File: config.mk
export PLATFORM = ihp-sg13g2
export DESIGN_NAME = ddr_to_image
export DESIGN_NICKNAME = d
export VERILOG_FILES = /design/src/rtl/ddr_to_image_pkg.sv /design/src/rtl/ddr_rd_timing_gen.sv /design/src/rtl/ddr_to_image.sv
export SDC_FILE = /design/constraint.sdc
export NUM_CORES = 1
export LEC_CHECK = 0
export BUFFER_PORTS_ARGS = -buffer_cell sg13g2_buf_2
export CORE_UTILIZATION = 35
export DETAILED_ROUTE_END_ITERATION = 8
export SYNTH_ARGS = -nofsm -noshare
export SYNTH_HDL_FRONTEND = slang
export SYNTH_SLANG_ARGS = --single-unit
export TNS_END_PERCENT = 50
File: constraint.sdc
create_clock -name i_Sys_clk -period 1.41 [get_ports i_Sys_clk]
set_input_delay 0.3525 -clock i_Sys_clk [delete_from_list [all_inputs] [get_ports i_Sys_clk]]
set_output_delay 0.3525 -clock i_Sys_clk [all_outputs]
set_load 0.02 [all_outputs]
File: src/rtl/ddr_to_image_pkg.sv
// Shared definitions for the DDR frame reader: FSM encoding, bank selects
// and frame-size helpers.
package ddr_to_image_pkg;

  typedef enum logic [1:0] {
    ST_IDLE   = 2'd0,
    ST_FRST   = 2'd1,
    ST_VBLANK = 2'd2,
    ST_ACTIVE = 2'd3
  } state_t;

  localparam logic BANK0 = 1'b0;
  localparam logic BANK1 = 1'b1;

  localparam int unsigned DEF_IMAGE_WIDTH  = 32'd640;
  localparam int unsigned DEF_IMAGE_HEIGHT = 32'd480;
  localparam int unsigned DEF_DW           = 32'd16;
  localparam int unsigned FRAME_BYTES      = DEF_IMAGE_WIDTH * DEF_IMAGE_HEIGHT * DEF_DW / 32'd8;

  function automatic int unsigned frame_bytes(input int unsigned width,
                                              input int unsigned height,
                                              input int unsigned dw);
    return width * height * dw / 32'd8;
  endfunction

endpackage

File: src/rtl/ddr_rd_timing_gen.sv
// Line/frame counters for the reader; flags line end, phase end and the
// active-pixel window while the FSM is in a counting phase.
module ddr_rd_timing_gen #(
  parameter int IMAGE_WIDTH  = 640,
  parameter int IMAGE_HEIGHT = 480,
  parameter int HBLANK       = 160,
  parameter int VBLANK_LINES = 20
) (
  input  logic i_clk,
  input  logic i_rst_n,
  input  logic i_run,
  input  logic i_active,
  output logic o_line_end,
  output logic o_frame_end,
  output logic o_pix_en
);

  localparam int LINE_LEN = IMAGE_WIDTH + HBLANK;
  localparam int HW       = $clog2(LINE_LEN);
  localparam int VMAX     = (IMAGE_HEIGHT > VBLANK_LINES) ? IMAGE_HEIGHT : VBLANK_LINES;
  localparam int VW       = $clog2(VMAX + 1);

  localparam logic [HW-1:0] H_LAST   = HW'(LINE_LEN - 1);
  localparam logic [HW-1:0] H_PIX    = HW'(IMAGE_WIDTH);
  localparam logic [VW-1:0] ACT_LAST = VW'(IMAGE_HEIGHT - 1);
  localparam logic [VW-1:0] VBL_LAST = VW'(VBLANK_LINES - 1);

  logic [HW-1:0] r_hcnt;
  logic [VW-1:0] r_vcnt;
  logic [VW-1:0] w_last_line;

  // Phase-end line index differs between vertical blank and active video.
  always_comb begin
    w_last_line = i_active ? ACT_LAST : VBL_LAST;
    o_line_end  = i_run && (r_hcnt == H_LAST);
    o_frame_end = o_line_end && (r_vcnt == w_last_line);
    o_pix_en    = i_run && i_active && (r_hcnt < H_PIX);
  end

  always_ff @(posedge i_clk or negedge i_rst_n) begin
    if (!i_rst_n) begin
      r_hcnt <= '0;
      r_vcnt <= '0;
    end else if (!i_run) begin
      r_hcnt <= '0;
      r_vcnt <= '0;
    end else if (o_line_end) begin
      r_hcnt <= '0;
      r_vcnt <= o_frame_end ? '0 : r_vcnt + VW'(1);
    end else begin
      r_hcnt <= r_hcnt + HW'(1);
      r_vcnt <= r_vcnt;
    end
  end

endmodule

File: src/rtl/ddr_to_image.sv
// Reads the last completed ping-pong frame through the FDMA read channel and
// replays it as a blanked video stream with a one-cycle output pipeline.
module ddr_to_image
  import ddr_to_image_pkg::*;
#(
  parameter int DW           = 16,
  parameter int AXI_AW       = 32,
  parameter int IMAGE_WIDTH  = 640,
  parameter int IMAGE_HEIGHT = 480,
  parameter int HBLANK       = 160,
  parameter int VBLANK_LINES = 20,
  parameter int RST_PERIOD   = 30
) (
  input  logic              i_Sys_clk,
  input  logic              i_Rst_n,
  input  logic              i_Fix_en,
  input  logic              i_Start,
  input  logic              i_Wr_bank,
  input  logic [AXI_AW-1:0] i_last_addr1,
  input  logic [AXI_AW-1:0] i_last_addr2,
  input  logic [DW-1:0]     i_rd_data,
  input  logic              i_rd_empty,
  output logic              o_rd_rst,
  output logic [AXI_AW-1:0] o_rd_addr,
  output logic              o_rd_req,
  output logic              o_Dout_field_sync,
  output logic              o_Dout_valid,
  output logic [DW-1:0]     o_Dout,
  output logic              o_Underflow,
  output logic              o_Busy
);

  localparam int RW = $clog2(RST_PERIOD + 1);
  localparam logic [RW-1:0] RST_LAST = RW'(RST_PERIOD - 1);

  state_t              r_state;
  state_t              w_next_state;
  logic [RW-1:0]       r_rst_cnt;
  logic                w_run;
  logic                w_active;
  logic                w_line_end;
  logic                w_frame_end;
  logic                w_phase_done;
  logic                w_pix_en;
  logic                w_rd_req;
  logic                w_uf_hit;
  logic                w_load;
  logic                w_rd_bank;
  logic                w_busy_d;
  logic                w_rd_rst_d;
  logic                w_fsync_d;
  logic [DW-1:0]       w_dout_d;
  logic [AXI_AW-1:0]   w_addr_d;

  logic                r_busy;
  logic                r_rd_rst;
  logic                r_fsync;
  logic                r_valid;
  logic [DW-1:0]       r_dout;
  logic                r_underflow;
  logic [AXI_AW-1:0]   r_rd_addr;

  assign w_run        = (r_state == ST_VBLANK) || (r_state == ST_ACTIVE);
  assign w_active     = (r_state == ST_ACTIVE);
  assign w_phase_done = w_line_end && w_frame_end;

  ddr_rd_timing_gen #(
    .IMAGE_WIDTH  (IMAGE_WIDTH),
    .IMAGE_HEIGHT (IMAGE_HEIGHT),
    .HBLANK       (HBLANK),
    .VBLANK_LINES (VBLANK_LINES)
  ) u_timing (
    .i_clk       (i_Sys_clk),
    .i_rst_n     (i_Rst_n),
    .i_run       (w_run),
    .i_active    (w_active),
    .o_line_end  (w_line_end),
    .o_frame_end (w_frame_end),
    .o_pix_en    (w_pix_en)
  );

  always_ff @(posedge i_Sys_clk or negedge i_Rst_n) begin
    if (!i_Rst_n) begin
      r_state   <= ST_IDLE;
      r_rst_cnt <= '0;
    end else begin
      r_state   <= w_next_state;
      r_rst_cnt <= (r_state == ST_FRST) ? r_rst_cnt + RW'(1) : '0;
    end
  end

  // A trigger is only honoured from IDLE, so starts during a frame or on its
  // final cycle are dropped.
  always_comb begin
    w_next_state = r_state;
    case (r_state)
      ST_IDLE:   w_next_state = i_Start ? ST_FRST : ST_IDLE;
      ST_FRST:   w_next_state = (r_rst_cnt == RST_LAST) ? ST_VBLANK : ST_FRST;
      ST_VBLANK: w_next_state = w_phase_done ? ST_ACTIVE : ST_VBLANK;
      ST_ACTIVE: w_next_state = w_phase_done ? ST_IDLE : ST_ACTIVE;
      default:   w_next_state = ST_IDLE;
    endcase
  end

  always_comb begin
    w_load     = (r_state == ST_IDLE) && i_Start;
    w_rd_bank  = ~i_Wr_bank;
    w_addr_d   = r_rd_addr;
    if (w_load) begin
      w_addr_d = (w_rd_bank == BANK1) ? i_last_addr2 : i_last_addr1;
    end else begin
      w_addr_d = r_rd_addr;
    end
    w_busy_d   = (w_next_state != ST_IDLE);
    w_rd_rst_d = (w_next_state == ST_FRST) && !i_Fix_en;
    w_fsync_d  = (r_state == ST_FRST) || (r_state == ST_VBLANK);
    w_rd_req   = w_pix_en && !i_rd_empty && !i_Fix_en;
    w_uf_hit   = w_pix_en && i_rd_empty && !i_Fix_en;
    w_dout_d   = w_rd_req ? i_rd_data : '0;
  end

  always_ff @(posedge i_Sys_clk or negedge i_Rst_n) begin
    if (!i_Rst_n) begin
      r_busy      <= 1'b0;
      r_rd_rst    <= 1'b0;
      r_fsync     <= 1'b0;
      r_valid     <= 1'b0;
      r_dout      <= '0;
      r_underflow <= 1'b0;
      r_rd_addr   <= '0;
    end else begin
      r_busy      <= w_busy_d;
      r_rd_rst    <= w_rd_rst_d;
      r_fsync     <= w_fsync_d;
      r_valid     <= w_pix_en;
      r_dout      <= w_dout_d;
      r_underflow <= r_underflow | w_uf_hit;
      r_rd_addr   <= w_addr_d;
    end
  end

  assign o_rd_req          = w_rd_req;
  assign o_rd_rst          = r_rd_rst;
  assign o_rd_addr         = r_rd_addr;
  assign o_Dout_field_sync = r_fsync;
  assign o_Dout_valid      = r_valid;
  assign o_Dout            = r_dout;
  assign o_Underflow       = r_underflow;
  assign o_Busy            = r_busy;

endmodule

==> results.md, run 1 <==
- DIE AREA: 0.0295 sq mm
- Net count reported at finish: 657
- Synthesized-area fraction occupied by ao, oa, aoi and oai cells: 11.7%
- Hold violation count in the final report: 0
- Worst Setup Start Kind: flop
- Clock transition at the register clock pins on the worst setup and hold paths after CTS: 0.03 ns
- Deepest level of the CTS H-tree: 4
- Mean Syn Cell Area: 17.5 sq um
- Wire length reported by the detailed router: 13800 um
- Number of inserted diodes: 0
- Wire length per cell: 24.2 um
- Residual DRC: 0
- NetSw: 655 uW
- Die Height: 172 um
- Count of final max-slew check failures: 0
- Number of setup violations in the final report: 0
- DIE WIDTH: 172 um
- Number of violations reported at the end of detailed-routing iteration 0: 164
- Part of the power in combinational logic: 4.1%
- Overflow left after global routing: 0
- Violated checks: max-fanout violations
- Placed standard-cell area: 0.00805 sq mm
- Via count: 3198
- Top fanout value on the critical path: 5
- Category of the most critical setup path: flop to output port
- Crit path max-delay cell type: sg13g2_dfrbpq_2
- Top achievable clock speed: 743 MHz
- Number of storage elements in the synthesis netlist: 79
- Clock insertion delay at the later pin of the skew report: 0.33 ns
- All-Layer GR Usage: 6.44%
- Actual slew at the worst max-slew pin: 0.276 ns
- Post-Layout Cell Count: 570
- Via-per-instance ratio: 5.61
- Cell area after technology mapping: 0.00653 sq mm
- Final clock period utilization by the worst path: 95.4%
- Yosys warns: 1
- Area grow syn2layout: 30.3%
- Total placed cells including tap cells: 544
- Final worst-path setup slack: 0.0647 ns
- Top library cells by usage in the layout, fill and taps aside: sg13g2_buf_2, sg13g2_dfrbpq_1, sg13g2_buf_1, sg13g2_nand2_1
- Rel. slew slack: 89.0%
- Tapcells inserted: 0
- Max-fanout violation count: 1
- Number of global-route vias before repair: 3265
- Post-synthesis sequential area ratio: 59.3%
- Highest cell delay on the worst timing path: 0.21 ns
- Register share of total power: 65.1%
- Clk network pwr share: 30.8%
- Pin count of the biggest net entering global routing: 17
- Post-layout instance area: 0.00851 sq mm
- Placer Congestion: 0.570
- Boundary Pins: 140
- Critical Path, Cell by Cell: and2_2 -> nand2_2 -> nor3_2 -> buf_2
- Dpl hpwl: 11200 um
- Worst-case hold slack: 0.164 ns
- Required time reported for the critical path endpoint: 1.06 ns
- Fin crit period: 1.35 ns
- Share of cell area taken by muxes after synthesis: 0%
- Initial antenna violation count: 0
- Mapped Nets: 460
- Most common flop cell mapped by yosys: sg13g2_dfrbpq_1
- Clock tree from TritonCTS: done
- Count of clock tree sinks: 79
- Area inside the core boundary: 0.0180 sq mm
- Switching portion of total power: 14.2%
- Sort of element at the end of the critical path: output port
- Worst ir drop on vdd: 0.0144 V
- Status: finished with violations
- Cell leakage power: 0.639 uW
- Place WS: 0.200 ns
- Internal Dissipation: 3970 uW
- Share of layout cells above drive strength 1: 30.4%
- DR pass1 iterations: 4
- Clock Root Buffer: sg13g2_buf_4
- Basic-gate share of the synthesized area counting and, or, nand and nor cells: 22.9%
- P per Cell Area: 543 mW/mm^2
- Hold_buf cts: 0
- Number of distinct library cells after synthesis: 30
- Setup TNS: 0 ns
- Number of buffers created by CTS: 17
- Wire length of the first global-routing pass: 21200 um
- Critical Path AT: 0.99 ns
- # port buffers: 139
- Number of nets still failing antenna checks after routing: 0
- Leading cell type in the layout, fill and taps excluded: sg13g2_buf_2
- Worst clock skew on the final layout: 0.00371 ns
- Xor/xnor share of the synthesized area: 2.89%
- Class of the tightest hold or removal check: primary input to flop
- Worst-case clock buffer depth: 2
- Floorplan row count: 35
- Instance count of the mapped netlist: 374
- Effective utilization at floorplan: 36.2%
- Maxcap violations: 0
- Register-to-Register Setup Slack: 0.19 ns
- Dominant combinational cell family by area after synthesis: simple AND/OR/NAND/NOR gates
==> stage by stage <==
stage               utilization (%)  power [uW]
finish                         47.2        4620
global route                   47.2        4780
CTS                            46.9        4670
detailed placement             44.6        3230
global placement               44.6        3220
floorplan                         -        3100
==> layer usage <==
metal | track usage, % | wire (um) | vias to the layer above
Metal3 | 9.63 | 5580 | 50
Metal2 | 16.9 | 7980 | 1419
Metal4 | 0 | 249 | 0
Metal1 | - | - | 1729
Metal5 | 0 | 0 | -
==> registers in the layout, indices dropped and copies added (netlist names) <==
name and cells:
o_rd_addr 32, o_Dout 16, u_timing.r_hcnt 10, u_timing.r_vcnt 9, r_rst_cnt 5, r_state 2, o_Busy 1, o_Dout_field_sync 1
o_Dout_valid 1, o_Underflow 1, o_rd_rst 1
==> cells by family (layout without fill, tap and decap cells) <==
logic type	count (synthesis)	after routing
simple gates	170	170
compound gates	82	82
flops	79	79
xor+xnor	13	13
buf+inv	30	226
==> final cells by class <==
| class | count | area, sq um |
|---|---|---|
| multi-input combinational | 265 | 2460 |
| sequential | 79 | 3880 |
| fill | 1102 | 9520 |
| timing repair buffer | 198 | 1730 |
| clock buffer | 17 | 392 |
| clock inverter | 1 | 5.44 |
| inverter | 10 | 54.4 |
==> Yosys cell counts (5+ instances only) <==
cell type	count	area, sq um
sg13g2_dfrbpq_1	79	3870
sg13g2_nand2_1	46	334
sg13g2_a21oi_1	38	345
sg13g2_o21ai_1	38	345
sg13g2_nor2b_1	32	290
sg13g2_nor2_1	27	196
sg13g2_and2_1	20	181
sg13g2_buf_1	18	131
sg13g2_nand3_1	11	99.8
sg13g2_inv_1	10	54.4
sg13g2_xnor2_1	7	102
sg13g2_nand4_1	6	65.3
sg13g2_nor4_1	6	65.3
sg13g2_xor2_1	6	87.1
sg13g2_nor3_1	5	45.4
==> critical path: cells and delay by family, from the launching register on <==
| family | cells | cell delay (ns) |
|---|---|---|
| buf+inv | 1 | 0.13 |
| simple gates | 3 | 0.32 |
| flops | 1 | 0.21 |
==> final timing paths <==
kind | from | end | cells after the start
setup reg to reg | u_timing.r_hcnt[0] | u_timing.r_vcnt[2] | 6
setup / recovery | r_state[0] | o_rd_req | 4
min in group asynchronous | i_Rst_n | o_rd_addr[24] | 1
hold / removal | i_rd_data[2] | o_Dout[2] | 2
hold reg to reg | o_rd_addr[1] | o_rd_addr[1] | 2
max in group asynchronous | i_Rst_n | o_rd_addr[9] | 3
==> power by group through the flow <==
stage	Clock, uW	Combinational, uW	Sequential (uW)
2_1_floorplan	0	56.6	3040
3_3_place_gp	0	185	3040
3_5_place_dp	0	190	3040
4_1_cts	1470	191	3010
5_1_grt	1560	209	3000
6_report	1420	189	3010
==> what timing repair did <==
action / CTS / global route
pin swaps: 1 / 3
setup buffers: 1 / 7
gates resized for setup: 4 / 1
endpoints found under the setup margin: 1 / 1
(Power assumes the default switching activity.)
==> inputs of run 2 (changes only) <==
--- a/config.mk
+++ b/config.mk
@@ -5,6 +5,7 @@
 export SDC_FILE = /design/constraint.sdc
 export NUM_CORES = 1
 export LEC_CHECK = 0
+export ABC_AREA = 1
 export BUFFER_PORTS_ARGS = -buffer_cell sg13g2_buf_2
 export CORE_UTILIZATION = 35
 export DETAILED_ROUTE_END_ITERATION = 8
==> run 2 against run 1 <==
The run ends with max-fanout violations, negative setup slack unresolved. Design area grew 0.36%. Global-route usage barely moved. Routed wire length shrank 1.0%. Die area down 1.0%. Clock-buffer cell count unchanged. Fmax decreased by 8.5%. Final cell count is 3.7% higher. Largest power group unchanged.
==> results.md, run 2 <==
- Status: finished with violations
- Violated checks: max-fanout violations, negative setup slack
- Max-fanout violation count: 1
- Number of storage elements in the synthesis netlist: 79
- Cell area after technology mapping: 0.00645 sq mm
- Basic-gate share of the synthesized area counting and, or, nand and nor cells: 24.4%
- Place WS: 0.143 ns
- Worst-case clock buffer depth: 2
- # port buffers: 139
- Hold_buf cts: 0
- DIE WIDTH: 171 um
- Class of the tightest hold or removal check: primary input to flop
- Via count: 3122
- Rel. slew slack: 90.7%
- Xor/xnor share of the synthesized area: 0%
- Leading cell type in the layout, fill and taps excluded: sg13g2_buf_2
- Area grow syn2layout: 32.5%
- Top library cells by usage in the layout, fill and taps aside: sg13g2_buf_2, sg13g2_dfrbpq_1, sg13g2_nor2_1, sg13g2_buf_1, sg13g2_a21oi_1
- DR pass1 iterations: 4
- P per Cell Area: 539 mW/mm^2
- All-Layer GR Usage: 6.40%
- Share of cell area taken by muxes after synthesis: 0%
- Placer Congestion: 0.611
- Maxcap violations: 0
- Deepest level of the CTS H-tree: 4
- Mean Syn Cell Area: 16.8 sq um
- NetSw: 628 uW
- Total placed cells including tap cells: 554
- Effective utilization at floorplan: 36.0%
- Top achievable clock speed: 680 MHz
- Via-per-instance ratio: 5.28
- Wire length of the first global-routing pass: 20700 um
- Count of clock tree sinks: 79
- DIE AREA: 0.0291 sq mm
- Wire length reported by the detailed router: 13700 um
- Post-Layout Cell Count: 591
- Number of setup violations in the final report: 1
- Placed standard-cell area: 0.00794 sq mm
- Net count reported at finish: 678
- Final worst-path setup slack: -0.0603 ns
- Post-synthesis sequential area ratio: 60.0%
- Yosys warns: 1
- Clock insertion delay at the later pin of the skew report: 0.33 ns
- Number of distinct library cells after synthesis: 25
- Max reg flops: 32
- Number of buffers created by CTS: 17
- Number of inserted diodes: 0
- Count of final max-slew check failures: 0
- Critical Path AT: 1.12 ns
- Final clock period utilization by the worst path: 104%
- Commonest cells post-synth: sg13g2_dfrbpq_1, sg13g2_nor2_1, sg13g2_a21oi_1, sg13g2_o21ai_1, sg13g2_nand2b_1
- Cell with the most instances after synthesis: sg13g2_dfrbpq_1
- Synthesized-area fraction occupied by ao, oa, aoi and oai cells: 10.9%
- Post-layout instance area: 0.00854 sq mm
- Instance count of the mapped netlist: 384
- Category of the most critical setup path: flop to output port
- Fill cell instance count of the final layout: 1071
- Synth area leaders: sg13g2_dfrbpq_1, sg13g2_nor2_1, sg13g2_a21oi_1, sg13g2_o21ai_1, sg13g2_nand2b_1
- Worst ir drop on vdd: 0.00452 V
- Overall power: 4600 uW
- Clock Root Buffer: sg13g2_buf_4
- Clk network pwr share: 30.4%
- Die Height: 171 um
- Dpl hpwl: 11100 um
- Area inside the core boundary: 0.0179 sq mm
- Tapcells inserted: 0
- Most common flop cell mapped by yosys: sg13g2_dfrbpq_1
- Number of violations reported at the end of detailed-routing iteration 0: 104
- Initial antenna violation count: 0
- Dominant combinational cell family by area after synthesis: simple AND/OR/NAND/NOR gates
- Share of the synthesized area in the top cell type: 60.0%
- Mapped Nets: 470
- Share of layout cells above drive strength 1: 33.2%
- Cell taking the most area after synthesis: sg13g2_dfrbpq_1
- Worst clock skew on the final layout: 0.00253 ns
- Floorplan row count: 35
- Actual slew at the worst max-slew pin: 0.234 ns
- Wire length per cell: 23.1 um
- Clock transition at the register clock pins on the worst setup and hold paths after CTS: 0.03 ns
- Sort of element at the end of the critical path: output port
- Number of nets still failing antenna checks after routing: 0
- Top fanout value on the critical path: 2
- Residual DRC: 0
- Required time reported for the critical path endpoint: 1.06 ns
- Clock tree from TritonCTS: done
- Part of the power in combinational logic: 4.3%
- Register share of total power: 65.3%
- Cell leakage power: 0.634 uW
- Worst Setup Start Kind: flop
- Switching portion of total power: 13.6%
- Boundary Pins: 140
- RSZ-0062 raised after global routing: true
- Fin crit period: 1.47 ns
- Hold violation count in the final report: 0
- Pin count of the biggest net entering global routing: 17
- Number of global-route vias before repair: 3277
- Overflow left after global routing: 0
- Internal Dissipation: 3970 uW
[run 2: timing repair]
action / in CTS / in global routing
cloned: 0 / 0
gates resized for setup: 4 / 16
setup buffers: 21 / 1
pin swaps: 2 / 2
setup endpoints to repair: 1 / 15
[run 2: logic make-up after synthesis]
kind of cell,count (synthesis)
simple gates,184
buf+inv,45
compound gates,76
flops,79
[run 2: final cells by class]
| cell class | instances | area, sq um | area share [%] |
|---|---|---|---|
| inverters | 29 | 172 | 2.02 |
| clock inverters | 1 | 5.44 | 0.0637 |
| clock buffers | 17 | 392 | 4.59 |
| repair buffers | 205 | 1820 | 21.3 |
| multi-input cells | 260 | 2280 | 26.7 |
| flip-flops and latches | 79 | 3880 | 45.4 |
[run 2: metrics by stage]
| step | hold slack (ns) | setup TNS (ns) | utilization (%) |
|---|---|---|---|
| 6_report | 0.168 | -0.0603 | 47.7 |
| 5_1_grt | 0.139 | -0.202 | 47.7 |
| 4_1_cts | 0.146 | -0.00366 | 47.5 |
| 3_5_place_dp | 0.276 | 0 | 44.3 |
| 3_3_place_gp | 0.275 | 0 | 44.3 |
| 2_1_floorplan | 0.259 | 0 | - |
[run 2: critical path, cell delays in order (launching register included)]
cell             delay [ns]
sg13g2_dfrbpq_2        0.19
sg13g2_nand2_2         0.06
sg13g2_inv_2           0.03
sg13g2_and3_1          0.12
sg13g2_nor2b_2         0.11
sg13g2_buf_2           0.08
sg13g2_inv_2           0.03
sg13g2_nor2_2          0.07
sg13g2_buf_8           0.09
[run 2: final timing paths]
kind | from | end | slack [ns] | cells after the start
worst max-delay path | r_state[1] | o_rd_req | -0.06 | 8
worst min-delay path | i_Fix_en | o_rd_rst | 0.17 | 2
worst max register to register | r_state[1] | o_Underflow | 0.02 | 15
worst min register to register | u_timing.r_hcnt[0] | u_timing.r_hcnt[0] | 0.28 | 1
max in group asynchronous | i_Rst_n | r_rst_cnt[4] | 0.77 | 3
min in group asynchronous | i_Rst_n | r_rst_cnt[1] | 0.40 | 2
[run 2: power groups by stage]
stage	sequential, uW	combinational (uW)	clock [uW]
final	3010	198	1400
after global routing	3000	216	1530
after CTS	3010	198	1440
after detailed placement	3040	197	0
after global placement	3040	193	0
after floorplan	3040	63.6	0
[run 2: layer usage]
metal / track usage (%) / vias to the layer above / wire length, um
Metal4: 0 / 0 / 88
Metal2: 16.3 / 1370 / 7750
Metal5: 0 / - / 0
Metal3: 10.0 / 25 / 5830
Metal1: - / 1727 / -
==> inputs of run 3 (changes only) <==
--- a/config.mk
+++ b/config.mk
@@ -7,9 +7,11 @@
 export LEC_CHECK = 0
 export ABC_AREA = 1
 export BUFFER_PORTS_ARGS = -buffer_cell sg13g2_buf_2
-export CORE_UTILIZATION = 35
+export CORE_UTILIZATION = 51
 export DETAILED_ROUTE_END_ITERATION = 8
+export PLACE_DENSITY = 0.82
 export SYNTH_ARGS = -nofsm -noshare
 export SYNTH_HDL_FRONTEND = slang
+export SYNTH_HIERARCHICAL = 1
 export SYNTH_SLANG_ARGS = --single-unit
 export TNS_END_PERCENT = 50
==> run 3 against run 2 <==
The flow finishes with violations (max-fanout violations). Non-clock buffer count is 14 lower. Synthesized cell count is 0.78% higher. Die area is 23% lower. Power hardly changed. Sequential power hardly changed. Global-route usage is 1.7 points higher. Utilization is 19 points higher. Via count is 0.19% higher. Area after synthesis is 4.5% higher. Critical path depth is 1 lower. Largest cell class unchanged.
==> results.md, run 3 <==
- Startpoint of the worst hold path: i_rd_data[2]
- Clock transition at the register clock pins on the worst setup and hold paths after CTS: 0.03 ns
- Wire length of the first global-routing pass: 20200 um
- Clock tree from TritonCTS: done
- R2R depth: 14
- Via-per-instance ratio: 5.37
- Sort of element at the end of the critical path: output port
- WHS Path Cells: 2
- Placer Congestion: 0.608
- All-Layer GR Usage: 8.10%
- Worst flop-to-flop path endpoint: o_rd_rst
- DIE WIDTH: 150 um
- Register-to-Register Setup Slack: 0.13 ns
- Maxcap violations: 0
- Highest cell delay on the worst timing path: 0.19 ns
- Final clock period utilization by the worst path: 96.2%
- Mean Syn Cell Area: 17.4 sq um
- Wire length reported by the detailed router: 13300 um
- Wire length per cell: 22.8 um
- Post-synthesis sequential area ratio: 57.5%
- Max reg flops: 32
- Category of the most critical setup path: flop to output port
- Actual slew at the worst max-slew pin: 0.225 ns
- P per Cell Area: 533 mW/mm^2
- Cell with the most instances after synthesis: sg13g2_dfrbpq_1
- Worst-case clock buffer depth: 2
- Pin count of the biggest net entering global routing: 17
- Area inside the core boundary: 0.0130 sq mm
- Instance count of the mapped netlist: 387
- Share of the synthesized area in the top cell type: 57.5%
- Cell taking the most area after synthesis: sg13g2_dfrbpq_1
- Net count reported at finish: 669
- Residual DRC: 0
- Worst clock skew on the final layout: 0.00364 ns
- Crit path max-delay cell type: sg13g2_dfrbpq_2
- Required time reported for the critical path endpoint: 1.06 ns
- Floorplan row count: 30
- Rel. slew slack: 91.0%
- Class of the tightest hold or removal check: primary input to flop
- Number of global-route vias before repair: 3286
- Number of setup violations in the final report: 0
- Boundary Pins: 140
- Area grow syn2layout: 28.2%
- Fin crit period: 1.36 ns
- DR pass1 iterations: 4
- Worst-case hold path end point: o_Dout[2]
- Critical Path AT: 1.00 ns
- Number of buffers created by CTS: 17
- Count of final max-slew check failures: 0
- Top library cells by usage in the layout, fill and taps aside: sg13g2_buf_2, sg13g2_dfrbpq_1, sg13g2_nor2_1, sg13g2_buf_1, sg13g2_o21ai_1
- Effective utilization at floorplan: 52.0%
- RSZ-0062 raised after global routing: true
- Initial antenna violation count: 0
- Number of storage elements in the synthesis netlist: 79
- Number of inserted diodes: 0
- Status: finished with violations
- Worst Setup Start Kind: flop
- Number of distinct library cells after synthesis: 25
- Mapped Nets: 473
- Deepest level of the CTS H-tree: 4
- Top fanout value on the critical path: 2
- Count of clock tree sinks: 79
- # port buffers: 139
- Clock insertion delay at the later pin of the skew report: 0.33 ns
- Hold_buf cts: 0
- Yosys warns: 4
- Cell leakage power: 0.326 uW
- Violated checks: max-fanout violations
- Number of nets still failing antenna checks after routing: 0
- Via count: 3128
- Most common flop cell mapped by yosys: sg13g2_dfrbpq_1
- Hold violation count in the final report: 0
- Tapcells inserted: 0
- Leading cell type in the layout, fill and taps excluded: sg13g2_buf_2
- Dpl hpwl: 10900 um
- Number of violations reported at the end of detailed-routing iteration 0: 133
- Overall power: 4610 uW
- Cell area after technology mapping: 0.00674 sq mm
- Worst ir drop on vdd: 0.00739 V
- DIE AREA: 0.0225 sq mm
- Critical Path, Cell by Cell: nand2_2 -> inv_2 -> nand3_1 -> a21oi_2 -> nand2_2 -> nor2_2 -> buf_8
- Synth area leaders: sg13g2_dfrbpq_1, sg13g2_nor2_1, sg13g2_a21oi_2, sg13g2_o21ai_1, sg13g2_nand2b_1
- Share of layout cells above drive strength 1: 38.8%
- Beginning of the worst register-to-register path: r_state[0]
- Commonest cells post-synth: sg13g2_dfrbpq_1, sg13g2_nor2_1, sg13g2_o21ai_1, sg13g2_nand2b_1, sg13g2_a21oi_2
- Overflow left after global routing: 0
- Max-fanout violation count: 1
- Top achievable clock speed: 737 MHz
- Die Height: 150 um
- Most repeated library cell on the critical path: sg13g2_nand2_2
- Clock Root Buffer: sg13g2_buf_4
- Core occupancy in the finished layout: 66.7%
run 3: cell count changes after synthesis, moves of 5 or more:
cell            before  now
sg13g2_a21oi_2       0   28
sg13g2_a21oi_1      37   13
sg13g2_nand3_1       7   14
sg13g2_buf_8         0    6
sg13g2_inv_1        24   18
sg13g2_buf_1         7    2
run 3: repair_timing:
item / in CTS / in global routing
resized for setup: 8 / 6
endpoints found under the setup margin: 1 / 5
setup buffers: 6 / 3
pin swaps: 2 / 5
run 3: final cells by class:
type | count | area [sq um]
clock buffers | 17 | 392
fillers | 652 | 4320
multi-input cells | 270 | 2510
inverters | 24 | 154
clock inverters | 1 | 5.44
repair buffers | 191 | 1690
flip-flops and latches | 79 | 3880
run 3: worst max path at each step:
stage	to	cells past startpoint	startpoint	slack (ns)
detailed placement	o_rd_req	7	r_state[1]	0.11
global route	o_rd_req	7	r_state[1]	-0.04
CTS	o_rd_req	6	u_timing/r_hcnt[9]	0.02
floorplan	o_Dout[10]	9	r_state[1]	0.19
finish	o_rd_req	7	r_state[0]	0.05
global placement	o_rd_req	7	r_state[1]	0.16
run 3: metrics by stage:
step | std cells | hold WS [ns] | TNS, ns | setup WS [ns] | instance area, sq um
after floorplan | 387 | 0.257 | 0 | 0.195 | 6740
after global placement | 555 | 0.274 | 0 | 0.158 | 8120
after detailed placement | 555 | 0.276 | 0 | 0.112 | 8120
after CTS | 579 | 0.150 | 0 | 0.0189 | 8600
after global routing | 582 | 0.132 | -0.0373 | -0.0359 | 8640
final | 582 | 0.166 | 0 | 0.0536 | 8640
run 3: logic make-up after synthesis:
group / synth area share (%)
compound gates: 12.6
xor+xnor: 0.216
buf+inv: 5.55
flops: 57.5
simple gates: 24.1
run 3: per-layer routing:
metal	global-route usage (%)	part of all wire, %	wire (um)	vias up
Metal3	13.3	46	6090	43
Metal5	0	0	0	-
Metal2	19.8	53	7070	1375
Metal4	0	1.0	134	0
Metal1	-	-	-	1710
run 3: power breakdown:
group	internal (uW)	switching, uW	total, uW
clock	856	542	1400
combinational	108	92.2	200
sequential	3010	0	3010
total	3970	634	4610
run 3: critical path: cells and delay by family (launching register included):
family                 cells  cell delay (ns)
buffers and inverters      2             0.12
and+or+nand+nor            4             0.27
DFF                        1             0.19
AOI/OAI and AO/OA          1             0.09
